===== src/rtl/fir_decimate_uv_pkg.sv =====
// Shared constants and types for the 2:1 U/V chroma decimator.
// Coefficients, rounding/shift, FSM state and MAC tap-select encodings, clip helper.
package fir_decim_pkg;

    // Symmetric 11-tap kernel; the -52 pair is stored with its sign applied
    localparam logic signed [9:0]  COEF_P5   = 10'sd21;
    localparam logic signed [9:0]  COEF_P3   = -10'sd52;
    localparam logic signed [9:0]  COEF_P1   = 10'sd159;
    localparam logic signed [9:0]  COEF_C    = 10'sd256;
    localparam logic signed [31:0] ACC_ROUND = 32'sd256;
    localparam int                 ACC_SHIFT = 9;

    typedef enum logic [2:0] {
        S_IDLE  = 3'd0,
        S_LOAD  = 3'd1,
        S_FLUSH = 3'd2,
        S_MAC   = 3'd3,
        S_OUT_U = 3'd4,
        S_OUT_V = 3'd5
    } state_t;

    typedef enum logic [1:0] {
        TAP_P5 = 2'd0,
        TAP_P3 = 2'd1,
        TAP_P1 = 2'd2,
        TAP_C  = 2'd3
    } tap_t;

    // {saturated, clipped byte}
    function automatic logic [8:0] clip_u8(input logic signed [31:0] v);
        logic [8:0] r;
        if (v < 32'sd0) begin
            r = {1'b1, 8'h00};
        end else if (v > 32'sd255) begin
            r = {1'b1, 8'hFF};
        end else begin
            r = {1'b0, v[7:0]};
        end
        return r;
    endfunction

endpackage


===== src/rtl/fir_decimate_uv_if.sv =====
// Pixel-in / packed-word-out handshake bundle of the chroma decimator.
// slave: the decimator side; master: the upstream converter + SRAM arbiter side.
interface fir_decimate_uv_if;
    logic        in_valid;
    logic        in_ready;
    logic        in_sol;
    logic [7:0]  in_u;
    logic [7:0]  in_v;
    logic        out_valid;
    logic        out_ready;
    logic        out_is_v;
    logic [15:0] out_data;
    logic        line_done;
    logic        busy;

    modport slave (
        input  in_valid, in_sol, in_u, in_v, out_ready,
        output in_ready, out_valid, out_is_v, out_data, line_done, busy
    );

    modport master (
        output in_valid, in_sol, in_u, in_v, out_ready,
        input  in_ready, out_valid, out_is_v, out_data, line_done, busy
    );
endinterface


===== src/rtl/fir_decimate_uv_mac.sv =====
// Shared multiply-accumulate for one output sample: tap-pair add, one multiplier,
// accumulator seeded with the rounding constant on start, final shift and clip.
module fir_decim_mac
    import fir_decim_pkg::*;
(
    input  logic       CLOCK_50_I,
    input  logic       reset,
    input  tap_t       tap_sel,
    input  logic       start,
    input  logic [7:0] tap_a,
    input  logic [7:0] tap_b,
    output logic [7:0] y,
    output logic       sat
);

    logic [8:0]         pair_s;
    logic signed [9:0]  coef_s;
    logic signed [31:0] prod_s;
    logic signed [31:0] acc_next_s;
    logic signed [31:0] acc_r;
    logic [8:0]         clip_s;

    // Coefficient select, product and running sum; y/sat are meaningful on the centre tap
    always_comb begin
        pair_s = {1'b0, tap_a} + {1'b0, tap_b};
        case (tap_sel)
            TAP_P5:  coef_s = COEF_P5;
            TAP_P3:  coef_s = COEF_P3;
            TAP_P1:  coef_s = COEF_P1;
            TAP_C:   coef_s = COEF_C;
            default: coef_s = COEF_C;
        endcase
        prod_s = $signed({23'd0, pair_s}) * $signed({{22{coef_s[9]}}, coef_s});
        if (start) begin
            acc_next_s = ACC_ROUND + prod_s;
        end else begin
            acc_next_s = acc_r + prod_s;
        end
        clip_s = clip_u8(acc_next_s >>> ACC_SHIFT);
        y      = clip_s[7:0];
        sat    = clip_s[8];
    end

    // Accumulator register
    always_ff @(posedge CLOCK_50_I) begin
        if (reset) begin
            acc_r <= 32'sd0;
        end else begin
            acc_r <= acc_next_s;
        end
    end

endmodule


===== src/rtl/fir_decimate_uv.sv =====
// 2:1 chroma decimator: 11-tap FIR on U and V, two samples packed per 16-bit word.
// Optional FIR_DECIM_SAT_CNT_EN adds a saturating clip counter output sat_count.
module fir_decimate_uv
    import fir_decim_pkg::*;
#(
    parameter int LINE_W = 320
) (
    input  logic              CLOCK_50_I,
    input  logic              reset,
    fir_decimate_uv_if.slave  bus
`ifdef FIR_DECIM_SAT_CNT_EN
    ,
    output logic [15:0]       sat_count
`endif
);

    localparam int PC_W = $clog2(LINE_W + 8);
    localparam int J_W  = $clog2(LINE_W / 2 + 1);
    localparam logic [J_W-1:0]  J_LAST  = J_W'(LINE_W / 2 - 1);
    localparam logic [PC_W-1:0] PC_LAST = PC_W'(LINE_W - 1);
    localparam logic [PC_W-1:0] PC_END  = PC_W'(LINE_W);

    state_t          state_r;
    logic [7:0]      win_u_r [11];
    logic [7:0]      win_v_r [11];
    logic [PC_W-1:0] pc_r;
    logic [J_W-1:0]  j_r;
    logic [2:0]      mac_cnt_r;
    logic [15:0]     u_pack_r;
    logic [15:0]     v_pack_r;
    logic            in_ready_r;
    logic            out_valid_r;
    logic            out_is_v_r;
    logic [15:0]     out_data_r;
    logic            line_done_r;
    logic            busy_r;

    logic            in_xfer_s;
    logic            out_xfer_s;
    logic [PC_W-1:0] target_s;
    logic            input_done_s;
    tap_t            tap_sel_s;
    logic            plane_v_s;
    logic [7:0]      tap_a_s;
    logic [7:0]      tap_b_s;
    logic [7:0]      mac_y_s;
    logic            mac_sat_s;

    assign in_xfer_s    = bus.in_valid & in_ready_r;
    assign out_xfer_s   = out_valid_r & bus.out_ready;
    // pc_r is the index of the next sample to enter tap 10; window for j is full once x[2j+5] is in
    assign target_s     = PC_W'({j_r, 1'b0}) + PC_W'(3'd5);
    assign input_done_s = (pc_r >= PC_END);

    // MAC operand routing: counter bits [1:0] pick the tap pair, bit 2 the plane
    always_comb begin
        tap_sel_s = tap_t'(mac_cnt_r[1:0]);
        plane_v_s = mac_cnt_r[2];
        case (tap_sel_s)
            TAP_P5: begin
                tap_a_s = plane_v_s ? win_v_r[0]  : win_u_r[0];
                tap_b_s = plane_v_s ? win_v_r[10] : win_u_r[10];
            end
            TAP_P3: begin
                tap_a_s = plane_v_s ? win_v_r[2]  : win_u_r[2];
                tap_b_s = plane_v_s ? win_v_r[8]  : win_u_r[8];
            end
            TAP_P1: begin
                tap_a_s = plane_v_s ? win_v_r[4]  : win_u_r[4];
                tap_b_s = plane_v_s ? win_v_r[6]  : win_u_r[6];
            end
            TAP_C: begin
                tap_a_s = plane_v_s ? win_v_r[5]  : win_u_r[5];
                tap_b_s = 8'd0;
            end
            default: begin
                tap_a_s = 8'd0;
                tap_b_s = 8'd0;
            end
        endcase
    end

    fir_decim_mac u_mac (
        .CLOCK_50_I (CLOCK_50_I),
        .reset      (reset),
        .tap_sel    (tap_sel_s),
        .start      (mac_cnt_r[1:0] == 2'd0),
        .tap_a      (tap_a_s),
        .tap_b      (tap_b_s),
        .y          (mac_y_s),
        .sat        (mac_sat_s)
    );

    // Line sequencer: window fill, MAC schedule, packing and output handshake
    always_ff @(posedge CLOCK_50_I) begin
        if (reset) begin
            state_r     <= S_IDLE;
            for (int i = 0; i < 11; i++) begin
                win_u_r[i] <= 8'd0;
                win_v_r[i] <= 8'd0;
            end
            pc_r        <= '0;
            j_r         <= '0;
            mac_cnt_r   <= 3'd0;
            u_pack_r    <= 16'd0;
            v_pack_r    <= 16'd0;
            in_ready_r  <= 1'b0;
            out_valid_r <= 1'b0;
            out_is_v_r  <= 1'b0;
            out_data_r  <= 16'd0;
            line_done_r <= 1'b0;
            busy_r      <= 1'b0;
        end else begin
            line_done_r <= 1'b0;
            // Start of line (also aborts a line in S_LOAD): x[0] replicated across the window
            if (in_xfer_s && bus.in_sol) begin
                for (int i = 0; i < 11; i++) begin
                    win_u_r[i] <= bus.in_u;
                    win_v_r[i] <= bus.in_v;
                end
                pc_r       <= PC_W'(1'b1);
                j_r        <= '0;
                u_pack_r   <= 16'd0;
                v_pack_r   <= 16'd0;
                busy_r     <= 1'b1;
                in_ready_r <= 1'b1;
                state_r    <= S_LOAD;
            end else begin
                case (state_r)
                    S_IDLE: begin
                        in_ready_r <= 1'b1;
                        busy_r     <= 1'b0;
                    end
                    S_LOAD, S_FLUSH: begin
                        if (in_xfer_s || (state_r == S_FLUSH)) begin
                            for (int i = 0; i < 10; i++) begin
                                win_u_r[i] <= win_u_r[i+1];
                                win_v_r[i] <= win_v_r[i+1];
                            end
                            // Past the line end, tap 10 already holds x[LINE_W-1]
                            win_u_r[10] <= (state_r == S_FLUSH) ? win_u_r[10] : bus.in_u;
                            win_v_r[10] <= (state_r == S_FLUSH) ? win_v_r[10] : bus.in_v;
                            pc_r        <= pc_r + PC_W'(1'b1);
                            if (pc_r == target_s) begin
                                state_r    <= S_MAC;
                                mac_cnt_r  <= 3'd0;
                                in_ready_r <= 1'b0;
                            end else if (pc_r == PC_LAST) begin
                                state_r    <= S_FLUSH;
                                in_ready_r <= 1'b0;
                            end
                        end
                    end
                    S_MAC: begin
                        mac_cnt_r <= mac_cnt_r + 3'd1;
                        if (mac_cnt_r[1:0] == 2'd3) begin
                            if (!plane_v_s && j_r[0]) begin
                                u_pack_r[7:0] <= mac_y_s;
                            end else if (!plane_v_s) begin
                                u_pack_r[15:8] <= mac_y_s;
                            end else if (j_r[0]) begin
                                v_pack_r[7:0] <= mac_y_s;
                            end else begin
                                v_pack_r[15:8] <= mac_y_s;
                            end
                        end
                        if (mac_cnt_r == 3'd7) begin
                            if (j_r[0]) begin
                                state_r     <= S_OUT_U;
                                out_valid_r <= 1'b1;
                                out_is_v_r  <= 1'b0;
                                out_data_r  <= u_pack_r;
                            end else begin
                                j_r        <= j_r + J_W'(1'b1);
                                state_r    <= input_done_s ? S_FLUSH : S_LOAD;
                                in_ready_r <= ~input_done_s;
                            end
                        end
                    end
                    S_OUT_U: begin
                        if (out_xfer_s) begin
                            out_data_r <= v_pack_r;
                            out_is_v_r <= 1'b1;
                            state_r    <= S_OUT_V;
                        end
                    end
                    S_OUT_V: begin
                        if (out_xfer_s) begin
                            out_valid_r <= 1'b0;
                            out_is_v_r  <= 1'b0;
                            if (j_r == J_LAST) begin
                                line_done_r <= 1'b1;
                                busy_r      <= 1'b0;
                                in_ready_r  <= 1'b1;
                                state_r     <= S_IDLE;
                            end else begin
                                j_r        <= j_r + J_W'(1'b1);
                                state_r    <= input_done_s ? S_FLUSH : S_LOAD;
                                in_ready_r <= ~input_done_s;
                            end
                        end
                    end
                    default: begin
                        state_r     <= S_IDLE;
                        out_valid_r <= 1'b0;
                        busy_r      <= 1'b0;
                        in_ready_r  <= 1'b1;
                    end
                endcase
            end
        end
    end

`ifdef FIR_DECIM_SAT_CNT_EN
    logic [15:0] sat_count_r;

    // Clip event counter, sticks at all-ones
    always_ff @(posedge CLOCK_50_I) begin
        if (reset) begin
            sat_count_r <= 16'd0;
        end else if ((state_r == S_MAC) && (mac_cnt_r[1:0] == 2'd3) && mac_sat_s
                     && (sat_count_r != 16'hFFFF)) begin
            sat_count_r <= sat_count_r + 16'd1;
        end else begin
            sat_count_r <= sat_count_r;
        end
    end

    assign sat_count = sat_count_r;
`else
    logic sat_unused_s;
    assign sat_unused_s = mac_sat_s;
`endif

    assign bus.in_ready  = in_ready_r;
    assign bus.out_valid = out_valid_r;
    assign bus.out_is_v  = out_is_v_r;
    assign bus.out_data  = out_data_r;
    assign bus.line_done = line_done_r;
    assign bus.busy      = busy_r;

endmodule


===== src/flat_wrapper.sv =====
// flat-port wrapper written by rule: the top's interface ports become plain ports
module fir_decimate_uv_flat import fir_decim_pkg::*;
#(
    parameter int LINE_W = 320
)
  (CLOCK_50_I, reset, bus_in_valid, bus_in_sol, bus_in_u, bus_in_v, bus_out_ready, bus_in_ready, bus_out_valid, bus_out_is_v, bus_out_data, bus_line_done, bus_busy);
  fir_decimate_uv_if bus_i ();
  input  logic CLOCK_50_I;
  input  logic reset;
  input wire logic [$bits(bus_i.in_valid)-1:0] bus_in_valid;
  input wire logic [$bits(bus_i.in_sol)-1:0] bus_in_sol;
  input wire logic [$bits(bus_i.in_u)-1:0] bus_in_u;
  input wire logic [$bits(bus_i.in_v)-1:0] bus_in_v;
  input wire logic [$bits(bus_i.out_ready)-1:0] bus_out_ready;
  output wire logic [$bits(bus_i.in_ready)-1:0] bus_in_ready;
  output wire logic [$bits(bus_i.out_valid)-1:0] bus_out_valid;
  output wire logic [$bits(bus_i.out_is_v)-1:0] bus_out_is_v;
  output wire logic [$bits(bus_i.out_data)-1:0] bus_out_data;
  output wire logic [$bits(bus_i.line_done)-1:0] bus_line_done;
  output wire logic [$bits(bus_i.busy)-1:0] bus_busy;
  assign bus_i.in_valid = bus_in_valid;
  assign bus_i.in_sol = bus_in_sol;
  assign bus_i.in_u = bus_in_u;
  assign bus_i.in_v = bus_in_v;
  assign bus_i.out_ready = bus_out_ready;
  assign bus_in_ready = bus_i.in_ready;
  assign bus_out_valid = bus_i.out_valid;
  assign bus_out_is_v = bus_i.out_is_v;
  assign bus_out_data = bus_i.out_data;
  assign bus_line_done = bus_i.line_done;
  assign bus_busy = bus_i.busy;
  fir_decimate_uv #(.LINE_W(LINE_W)) u_core (.CLOCK_50_I(CLOCK_50_I), .reset(reset), .bus(bus_i));
endmodule

===== config.mk =====
export PLATFORM = ihp-sg13g2
export DESIGN_NAME = fir_decimate_uv_flat
export DESIGN_NICKNAME = d
export VERILOG_FILES = /design/src/rtl/fir_decimate_uv_pkg.sv /design/src/rtl/fir_decimate_uv_if.sv /design/src/rtl/fir_decimate_uv_mac.sv /design/src/rtl/fir_decimate_uv.sv /design/src/flat_wrapper.sv
export SDC_FILE = /design/constraint.sdc
export NUM_CORES = 1
export LEC_CHECK = 0
export ABC_CLOCK_PERIOD_IN_PS = 14550
export BUFFER_PORTS_ARGS = -buffer_cell sg13g2_buf_2
export CELL_PAD_IN_SITES_DETAIL_PLACEMENT = 1
export CELL_PAD_IN_SITES_GLOBAL_PLACEMENT = 1
export CORE_MARGIN = 20
export CORE_UTILIZATION = 55
export CTS_BUF_LIST = sg13g2_buf_8
export CTS_CLUSTER_DIAMETER = 40
export DETAILED_ROUTE_END_ITERATION = 10
export PLACE_DENSITY_LB_ADDON = 0.1
export SLEW_MARGIN = 40
export SYNTH_ARGS = -nofsm -noshare
export SYNTH_HDL_FRONTEND = slang
export SYNTH_SLANG_ARGS = --single-unit

===== constraint.sdc =====
create_clock -name CLOCK_50_I -period 14.55 [get_ports CLOCK_50_I]
set_clock_uncertainty 0.1 [all_clocks]
set_input_delay 2.91 -clock CLOCK_50_I [delete_from_list [all_inputs] [get_ports CLOCK_50_I]]
set_output_delay 2.91 -clock CLOCK_50_I [all_outputs]
set_load 0.01 [all_outputs]

==> impl_summary.log, run 1 <==
INFO  metric outcome = finished with violations
INFO  metric violated_checks = max-fanout violations
INFO  metric detailed_route_drc_error_count = 0
INFO  metric number_of_antenna_violations_at_the_first_check_in_global_routing = 0
INFO  metric critical-path-top-delay-family = compound AO/OA/AOI/OAI gates
INFO  metric finalNetCount = 3169
INFO  metric timing.critical_path.arrival = 8.36 ns
INFO  metric fill_cells = 4964
INFO  metric dp_hpwl = just under 70 mm
INFO  metric clock_latency = 0.34 ns
INFO  metric postRouteAntennaNets = 0
INFO  metric cts_setup_buffers = 0
INFO  metric routed_wl = 90.6 mm
INFO  metric post_route_cells_drive_above_1_share = 6.69%
INFO  metric syn_avg_cell_area = 13.9 µm²
INFO  metric cts.repair.resized = 0
INFO  metric detail_route.first_pass.iterations = 5
INFO  metric clock_tree_from_tritoncts = built
INFO  metric top_level_ports = 42
INFO  metric cts_hold_buffers = 0
INFO  metric fin_crit = slightly above 8 ns
INFO  metric buffer_ports.inserted = 41
INFO  metric yosysSeqAreaShare = 35.2%
INFO  metric synth_area_leaders = sg13g2_dfrbpq_1 35%, sg13g2_o21ai_1 8.2%, sg13g2_a21oi_1 6.8%, sg13g2_nand2b_1 4.6%, sg13g2_buf_1 4.2%
INFO  metric detail_route.iter0.violations = 1293
INFO  metric part_of_the_cycle_the_worst_path_needs = 56.7%
INFO  metric h-tree-depth = 4
INFO  metric worstMarginPinSlew = 0.649 ns
INFO  metric p_total = around 0.0024 W
INFO  metric globalRoute.totalOverflow = 0
INFO  metric dieArea = 94900 µm²
INFO  metric buffer_type_at_the_clock_tree_root = sg13g2_buf_8
INFO  metric worst-path-max-fanout = 8
INFO  metric path_buf_inv = 9
INFO  metric multi_input_comb_area = 21700 µm²
INFO  metric floorplan.core_area = 70900 µm²
INFO  metric areaGrowthSynthToFinish = 8.65%
INFO  metric grt_pass1_vias = 21300
INFO  metric report.final.hold_viol_count = 0
INFO  metric postSynthCellCount = 2848
INFO  metric gp_congestion = ~0.49
INFO  metric post_drt_wl_per_cell = 28.3 µm
INFO  metric max_fanout_violation_count = 1
INFO  metric clkSlewWorstSetupHoldPaths = around 0.030 ns
INFO  metric cell_seen_most_often_among_critical_path_stages = sg13g2_buf_1
INFO  metric slew_viol_final = 0
INFO  metric synth_top_cell_area_share = approximately a third
INFO  metric synthMostInstantiatedCell = sg13g2_o21ai_1
INFO  metric end_kind = register
INFO  metric overall_die_height = 308 µm
INFO  metric rsz0062_at_grt = false
INFO  metric ys_dominant_reg_cell = sg13g2_dfrbpq_1
INFO  metric ys_warn_count = 2
INFO  metric timing.setup.critical_path_class = register to register
INFO  metric inserted_clock_buffers = 83
INFO  metric num_vias = 20800
INFO  metric startpoint_type = register
INFO  metric avgViaCountPerCell = about 6.5
INFO  metric numClockSinks = 284
INFO  metric setup_total_negative_slack = 0 ns
INFO  metric hp-class = register to register
INFO  metric track_usage = 12.4%
INFO  metric synth_largest_area_cell = sg13g2_dfrbpq_1
INFO  metric slew_headroom = 74.1%
INFO  metric clockBufferDepth = 3
INFO  metric power_leakage = 1610 nW
INFO  metric irDropWorstVdd = roughly 0.0011 V
INFO  metric grt_start_max_net_pins = 17
INFO  metric maxcap_viol_count = 0
INFO  metric std_cell_rows = 70
INFO  metric well_tap_cell_count = 0
INFO  metric worst_path_largest_cell_delay = 0.57 ns
INFO  metric ys_ff_latch = 284
INFO  metric synth_cell_types = 41
INFO  metric setup_viol_count_final = 0
INFO  metric grt_pass1_wl = 143 mm
INFO  metric ff_latch_area = 13900 µm²
INFO  metric crit_path_top_delay_cell = sg13g2_nand3_1
INFO  metric die_w = 308 µm
INFO  metric floorplan.initialDensity = 55.8%
INFO  metric ys_top_cells_by_count = 357 x sg13g2_o21ai_1, 296 x sg13g2_a21oi_1, 284 x sg13g2_dfrbpq_1
INFO  metric fmax = 121 MHz
INFO  metric worstPathRequired = roughly 15 ns
INFO  metric synth.cell_area = a little under 40000 µm²
INFO  metric antenna_cells_inserted = 0
INFO  metric powerDensity = about 57 nW/µm²
routing by layer:
layer / track usage (%) / share of wire (%) / vias up / wire length, µm
Metal1: - / - / 10400 / -
Metal2: 31.9 / 54 / 9819 / 48800
Metal3: 18.6 / 42 / 566 / 38200
Metal4: 0.221 / 3.9 / 13 / 3490
Metal5: 0 / 0.053 / - / 48
placed cells by master (no fill, tap or decap), drive strengths merged, types with 31 or more instances in the layout:
master	count
buf	400
o21ai	357
a21oi	313
dfrbpq	284
tiehi	284
nor2	214
nand2	210
nand2b	201
xnor2	103
nor3	96
inv	88
nand3	83
mux2	82
and2	62
a22oi	59
a221oi	57
a21o	49
xor2	44
nand4	41
nor2b	36
nor4	31
cell families (layout without fill, tap and decap cells):
group	after synthesis	count (layout)	share of synthesized area [%]
xor+xnor	147	147	5.40
buf+inv	420	488	9.79
mux	91	91	4.63
flops	284	284	35.2
simple gates	1070	1070	24.1
other cells	1	284	0.0184
compound gates	835	835	20.9
area by class of cell:
class	instances	area share, %
multi-input cells	2143	50.6
flip-flops and latches	284	32.4
clock buffers	105	5.77
repair buffers	295	5.16
tie cells	284	4.80
inverters	57	0.739
clock inverters	31	0.520
path summary, 6_finish.rpt:
path	from	to	slack (ns)	cells past startpoint
worst max-delay path	u_core.mac_cnt_r[1]	u_core.v_pack_r[5]	6.30	38
worst min register to register	u_core.v_pack_r[13]	u_core.v_pack_r[13]	0.19	2
worst min-delay path	u_core.v_pack_r[13]	u_core.v_pack_r[13]	0.19	2
worst max register to register	u_core.mac_cnt_r[1]	u_core.v_pack_r[5]	6.30	38
tightest hold or removal path, stage by stage (launching register included):
cell and delay (ns):
sg13g2_dfrbpq_1 0.18, sg13g2_nand2_1 0.04, sg13g2_o21ai_1 0.04
power breakdown:
part	internal, W	total (W)	switching (W)
Sequential	0.00112	0.00114	0.0000243
Combinational	0.000176	0.000472	0.000295
Clock	0.000537	0.000817	0.000278
Total	0.00183	0.00243	0.000598
state kept, by name (all words and copies together) (netlist names), 8 cells and up:
| signal | cells |
|---|---|
| u_core.win_v_r | 88 |
| u_core.win_u_r | 88 |
| u_core.v_pack_r | 16 |
| u_core.u_mac.acc_r | 32 |
| u_core.bus.out_data | 16 |
| u_core.pc_r | 9 |
| u_core.u_pack_r | 16 |
| u_core.j_r | 8 |
stage by stage:
step                instance area (µm²)  instances  utilization, %  hold WS (ns)  worst slack (ns)
global route                      42900       3199            60.6         0.201              5.56
floorplan                         41600       3131               -         0.162              9.09
finish                            42900       3199            60.6         0.190              6.30
detailed placement                40200       3063            56.8         0.182              6.49
global placement                  40200       3063            56.8         0.172              6.83
CTS                               42900       3199            60.6         0.190              6.39
No activity file was read; power rests on OpenSTA's default activity.
==> run 2, diff against run 1 <==
- ABC_CLOCK_PERIOD_IN_PS: 14550 -> 8300
- CORE_UTILIZATION: 55 -> 51
- clock period: 14.55 -> 8.3 ns (I/O delays scaled with it)
==> run 2 against run 1 <==
Net effect:
- the flow still finishes with violations (max-fanout violations)
- wire length down 0.58%
- via count down 1.7%
- non-clock buffer count rose by 3
- total power grew 78%
- largest power group unchanged
==> impl_summary.log, run 2 (same netlist as run 1, synthesis figures left out) <==
INFO  metric routed_wl = ~90 mm
INFO  metric fill_cells = 5346
INFO  metric worstMarginPinSlew = roughly 0.73 ns
INFO  metric timing.critical_path.arrival = 7.79 ns
INFO  metric fin_crit = 7.67 ns
INFO  metric timing.setup.critical_path_class = register to register
INFO  metric multi_input_comb_area = 21700 µm²
INFO  metric detail_route.first_pass.iterations = 5
INFO  metric power_leakage = roughly 1900 nW
INFO  metric post_dp_cell_area = 40300 µm²
INFO  metric slew_viol_final = 0
INFO  metric clock_latency = 0.36 ns
INFO  metric outcome = finished with violations
INFO  metric rr_worst_depth = 39
INFO  metric hold_depth = 2
INFO  metric avgViaCountPerCell = 6.38
INFO  metric track_usage = between 10% and 20%
INFO  metric most_frequent_standard_cell_in_the_layout_excluding_fill_and_tap_cells = sg13g2_o21ai_1
INFO  metric max_fanout_violation_count = 1
INFO  metric number_of_antenna_violations_at_the_first_check_in_global_routing = 0
INFO  metric cts_hold_buffers = 0
INFO  metric grt_most_used_layer = Metal2
INFO  metric place_inst = 3066
INFO  metric num_vias = slightly above 20000
INFO  metric die_w = 318 µm
INFO  metric rsz0062_at_grt = false
INFO  metric ff_latch_area = ~14000 µm²
INFO  metric hp-class = register to register
INFO  metric well_tap_cell_count = 0
INFO  metric antenna_cells_inserted = 0
INFO  metric clkSlewWorstSetupHoldPaths = 0.03 ns
INFO  metric worst_r2r_startpoint = u_core.mac_cnt_r[1]
INFO  metric postRouteAntennaNets = 0
INFO  metric design_area = around 43000 µm²
INFO  metric dieArea = 101000 µm²
INFO  metric setup_viol_count_final = 0
INFO  metric maxcap_viol_count = 0
INFO  metric worst-path-max-fanout = 8
INFO  metric post_drt_wl_per_cell = 28.1 µm
INFO  metric irDropWorstVdd = 0.00187 V
INFO  metric fmax = 130 MHz
INFO  metric top_level_ports = 42
INFO  metric setup_total_negative_slack = 0 ns
INFO  metric floorplan.core_area = 75600 µm²
INFO  metric grt_pass1_vias = 21100
INFO  metric post_route_cells_drive_above_1_share = 6.80%
INFO  metric buffer_type_at_the_clock_tree_root = sg13g2_buf_8
INFO  metric reg_top3 = u_core.win_u_r (88), u_core.win_v_r (88), u_core.u_mac.acc_r (32)
INFO  metric hp-start = u_core.u_pack_r[13]
INFO  metric critical-path-top-delay-family = compound AO/OA/AOI/OAI gates
INFO  metric buffer_ports.inserted = 41
INFO  metric h-tree-depth = 4
INFO  metric detail_route.iter0.violations = 1204
INFO  metric grt_pass1_wl = 142 mm
INFO  metric globalRoute.totalOverflow = 0
INFO  metric violated_checks = max-fanout violations
INFO  metric floorplan.initialDensity = 52.3%
INFO  metric areaGrowthSynthToFinish = 9.03%
INFO  metric grt.metal2_usage = 28.6%
INFO  metric std_cell_rows = 72
INFO  metric numClockSinks = 284
INFO  metric gr-usage-metal4 = 0.200%
INFO  metric grt.metal3_usage = 17.6%
INFO  metric overall_die_height = 318 µm
INFO  metric end_kind = register
INFO  metric dp_hpwl = 70.6 mm
INFO  metric inserted_clock_buffers = 83
INFO  metric cts.repair.resized = 0
INFO  metric part_of_the_cycle_the_worst_path_needs = between 90% and 100%
INFO  metric report.final.hold_viol_count = 0
INFO  metric worstPathRequired = 8.42 ns
INFO  metric layout_common_cells = 357 x sg13g2_o21ai_1, 296 x sg13g2_a21oi_1, 284 x sg13g2_dfrbpq_1, 284 x sg13g2_tiehi, 256 x sg13g2_buf_1
INFO  metric path_buf_inv = 8
INFO  metric regToRegEndpoint = u_core.v_pack_r[7]
INFO  metric worst_path_largest_cell_delay = 0.43 ns
INFO  metric r2r_setup_slack = 0.63 ns
INFO  metric crit_path_top_delay_cell = sg13g2_a221oi_1
INFO  metric whs_endpoint = u_core.u_pack_r[13]
INFO  metric detailed_route_drc_error_count = 0
INFO  metric layout.cells.non_filler = 3208
INFO  metric gp_congestion = 0.490
INFO  metric grt_start_max_net_pins = 17
INFO  metric powerDensity = ~100 nW/µm²
INFO  metric slew_headroom = 71.0%
INFO  metric finalNetCount = 3172
INFO  metric cp-startpoint = u_core.mac_cnt_r[1]
INFO  metric clock_tree_from_tritoncts = built
INFO  metric cell_seen_most_often_among_critical_path_stages = sg13g2_buf_1
INFO  metric cts_setup_buffers = 0
INFO  metric clockBufferDepth = 3
INFO  metric startpoint_type = register
[run 2: changes by cell type in the layout (fill, tap and decap cells not counted)]
cell	before	now
sg13g2_inv_4	5	7
sg13g2_buf_1	254	256
sg13g2_inv_2	19	15
sg13g2_buf_2	41	42
sg13g2_inv_1	64	67
sg13g2_buf_8	105	110
[run 2: per-layer routing]
metal	vias up	routed length, µm
Metal2	9506	48200
Metal4	23	2950
Metal1	10400	-
Metal3	497	38400
Metal5	-	480
[run 2: final cells by class]
class                   instances  area share [%]
clock buffers                 110            6.02
clock inverters                32           0.539
inverters                      57           0.737
multi-input cells            2143            50.4
flip-flops and latches        284            32.3
tie cells                     284            4.78
repair buffers                298            5.20
[run 2: worst max-delay path by stage]
stage               slack (ns)  depth (start not counted)                   to
floorplan                 2.84                         44  u_core.u_pack_r[13]
global placement          1.03                         37   u_core.u_pack_r[6]
detailed placement        0.73                         39   u_core.u_pack_r[6]
CTS                       0.67                         39  u_core.v_pack_r[14]
global route              0.04                         39  u_core.v_pack_r[14]
finish                    0.63                         39   u_core.v_pack_r[7]
[run 2: through the flow]
stage	hold slack, ns	total power, W	setup WS [ns]	utilization, %
after floorplan	0.162	0.00268	2.84	-
after global placement	0.172	0.00279	1.03	53.2
after detailed placement	0.176	0.00282	0.733	53.2
after CTS	0.184	0.00431	0.667	57.0
after global routing	0.197	0.00448	0.0439	57.0
final	0.182	0.00431	0.633	57.0
[run 2: worst min-delay path, cell delays in order (launching register included)]
cell,delay (ns)
sg13g2_dfrbpq_1,0.17
sg13g2_nand2_1,0.04
sg13g2_o21ai_1,0.04
[run 2: report_power, final]
group          switching [W]  internal (W)
sequential         0.0000395       0.00196
combinational       0.000520      0.000309
clock               0.000499      0.000986
==> run 3, diff against run 2 <==
- CELL_PAD_IN_SITES_DETAIL_PLACEMENT: 1 -> 2
- CELL_PAD_IN_SITES_GLOBAL_PLACEMENT: 1 -> 2
- CORE_UTILIZATION: 51 -> 42
==> run 3 against run 2 <==
Net effect:
- the run still ends with max-fanout violations unresolved
- wire length is 9.9% higher
- register-to-register slack got worse by 0.03 ns
- worst hold slack got worse by 0.00075 ns
- clock power barely moved
- critical endpoint is now u_core.v_pack_r[5]
- via count rose by 0.51%
- non-clock buffer count increased by 11
- first-iteration DRC count fell by 9.1%
- maximum frequency fell by 0.45%
- clock-buffer cell count grew 2
- cell count grew 0.44%
- global-route usage decreased by 0.82 points
==> impl_summary.log, run 3 (same netlist as run 1, synthesis figures left out) <==
INFO  metric outcome = finished with violations
INFO  metric violated_checks = max-fanout violations
INFO  metric path_buf_inv = 8
INFO  metric buffer_type_at_the_clock_tree_root = sg13g2_buf_8
INFO  metric finalNetCount = 3191
INFO  metric setup_total_negative_slack = 0 ns
INFO  metric grt_start_max_net_pins = 17
INFO  metric h-tree-depth = 4
INFO  metric cts_hold_buffers = 0
INFO  metric rr_worst_depth = 39
INFO  metric post_drt_wl_per_cell = 30.7 µm
INFO  metric clkSlewWorstSetupHoldPaths = approximately 0.030 ns
INFO  metric timing.critical_path.arrival = 7.83 ns
INFO  metric number_of_antenna_violations_at_the_first_check_in_global_routing = 0
INFO  metric gp_congestion = 0.488
INFO  metric globalRoute.totalOverflow = 0
INFO  metric reg_top3 = u_core.win_u_r (88), u_core.win_v_r (88), u_core.u_mac.acc_r (32)
INFO  metric inserted_clock_buffers = 91
INFO  metric part_of_the_cycle_the_worst_path_needs = 92.8%
INFO  metric place_inst = 3065
INFO  metric die_w = about 350 µm
INFO  metric final_util = between 40% and 50%
INFO  metric numClockSinks = approximately 280
INFO  metric grt_pass1_vias = ~22000
INFO  metric floorplan.core_area = 92600 µm²
INFO  metric share_clk_of_total_power = 35.0%
INFO  metric num_vias = 20600
INFO  metric overall_die_height = approximately 350 µm
INFO  metric track_usage = a little over a tenth
INFO  metric areaGrowthSynthToFinish = 9.39%
INFO  metric dieArea = 120000 µm²
INFO  metric combinational_power_share = 19.1%
INFO  metric floorplan.initialDensity = a little over two fifths
INFO  metric r2r_setup_slack = 0.60 ns
INFO  metric powerDensity = 101 nW/µm²
INFO  metric critical-path-top-delay-family = compound AO/OA/AOI/OAI gates
INFO  metric worst_path_largest_cell_delay = about 0.35 ns
INFO  metric layout_common_cells = 357 x sg13g2_o21ai_1, 296 x sg13g2_a21oi_1, 284 x sg13g2_dfrbpq_1, 284 x sg13g2_tiehi, 264 x sg13g2_buf_1
INFO  metric cell_internal_pwr = 0.00327 W
INFO  metric most_frequent_standard_cell_in_the_layout_excluding_fill_and_tap_cells = sg13g2_o21ai_1
INFO  metric timing.setup.critical_path_class = register to register
INFO  metric routed_wl = 99.0 mm
INFO  metric worstMarginPinSlew = around 0.67 ns
INFO  metric slew_viol_final = 0
INFO  metric regToRegEndpoint = u_core.v_pack_r[5]
INFO  metric worst_r2r_startpoint = u_core.mac_cnt_r[0]
INFO  metric postRouteAntennaNets = 0
INFO  metric well_tap_cell_count = 0
INFO  metric crit_path_top_delay_cell = sg13g2_a221oi_1
INFO  metric antenna_cells_inserted = 0
INFO  metric p_total = 0.00435 W
INFO  metric irDropWorstVdd = 0.00205 V
INFO  metric worst-path-max-fanout = 8
INFO  metric worstSetupEndpoint = u_core.v_pack_r[5]
INFO  metric setup_viol_count_final = 0
INFO  metric post_route_cells_drive_above_1_share = 6.86%
INFO  metric buffer_ports.inserted = 41
INFO  metric layout.cells.non_filler = 3222
INFO  metric clock_tree_from_tritoncts = built
INFO  metric max_fanout_violation_count = 1
INFO  metric switching_power = 0.00108 W
INFO  metric hp-start = u_core.v_pack_r[9]
INFO  metric avgViaCountPerCell = 6.38
INFO  metric sequentialPowerShare = 45.9%
INFO  metric end_kind = register
INFO  metric report.final.hold_viol_count = 0
INFO  metric detailed_route_drc_error_count = 0
INFO  metric fmax = approximately 130 MHz
INFO  metric power_leakage = 3190 nW
INFO  metric startpoint_type = register
INFO  metric detail_route.iter0.violations = roughly 1100
INFO  metric hp-class = register to register
INFO  metric fin_crit = 7.70 ns
INFO  metric clock_latency = 0.38 ns
INFO  metric worstPathRequired = 8.43 ns
INFO  metric cp-startpoint = u_core.mac_cnt_r[0]
INFO  metric slew_headroom = 73.4%
INFO  metric dp_hpwl = 78.0 mm
INFO  metric maxcap_viol_count = 0
INFO  metric detail_route.first_pass.iterations = 4
INFO  metric clockBufferDepth = 3
INFO  metric grt_pass1_wl = 154 mm
INFO  metric std_cell_rows = 80
INFO  metric top_level_ports = 42
INFO  metric power.share.switching = between 20% and 30%
INFO  metric cell_seen_most_often_among_critical_path_stages = sg13g2_buf_1
INFO  metric critical_path_cell_count = 39
[run 3: power by group through the flow]
stage,Sequential (W),Clock (W),Combinational [W]
detailed placement,0.00201,0,0.000818
CTS,0.00200,0.00153,0.000824
finish,0.00200,0.00152,0.000831
global route,0.00200,0.00161,0.000924
global placement,0.00201,0,0.000789
floorplan,0.00199,0,0.000686
[run 3: cell type report]
type | count | area (µm²)
tie cells | 284 | 2060
repair buffers | 309 | 2330
multi-input cells | 2143 | 21700
inverters | 57 | 318
flip-flops and latches | 284 | 13900
clock inverters | 33 | 238
fillers | 6257 | 49400
clock buffers | 112 | 2640
[run 3: worst register-to-register path, delay by kind of cell, from the launching register on]
family | cells | stage delay, ns
compound gates | 13 | 2.44
xor+xnor | 3 | 0.45
buf+inv | 8 | 1.64
flops | 1 | 0.23
mux | 3 | 0.68
simple gates | 12 | 2.06
[run 3: worst min-delay path by stage]
| stage | to | cells after the start | slack, ns |
|---|---|---|---|
| after floorplan | u_core.v_pack_r[0] | 2 | 0.16 |
| after global placement | u_core.u_pack_r[4] | 2 | 0.17 |
| after detailed placement | u_core.v_pack_r[9] | 2 | 0.18 |
| after CTS | u_core.v_pack_r[9] | 2 | 0.18 |
| after global routing | u_core.v_pack_r[9] | 2 | 0.20 |
| final | u_core.v_pack_r[9] | 2 | 0.18 |
[run 3: stage by stage]
step | hold slack [ns] | setup WS (ns) | instance area [µm²]
3_3_place_gp | 0.171 | 0.856 | 40300
5_1_grt | 0.199 | -0.0160 | 43200
3_5_place_dp | 0.177 | 0.508 | 40300
4_1_cts | 0.183 | 0.453 | 43100
6_report | 0.182 | 0.598 | 43200
2_1_floorplan | 0.162 | 2.84 | 41600
[run 3: routing by layer]
| layer | wire, µm | track usage (%) | vias to the layer above | part of all wire (%) |
|---|---|---|---|---|
| Metal2 | 55600 | 27.5 | 9742 | 56 |
| Metal1 | - | - | 10500 | - |
| Metal4 | 2530 | 0.115 | 4 | 2.6 |
| Metal3 | 40800 | 15.8 | 360 | 41 |
| Metal5 | 32 | 0 | - | 0.032 |
[run 3: what timing repair did]
item | 4_1_cts | 5_1_grt
resized for setup | 0 | 0
endpoints found under the setup margin | 0 | 32
setup buffers | 0 | 12
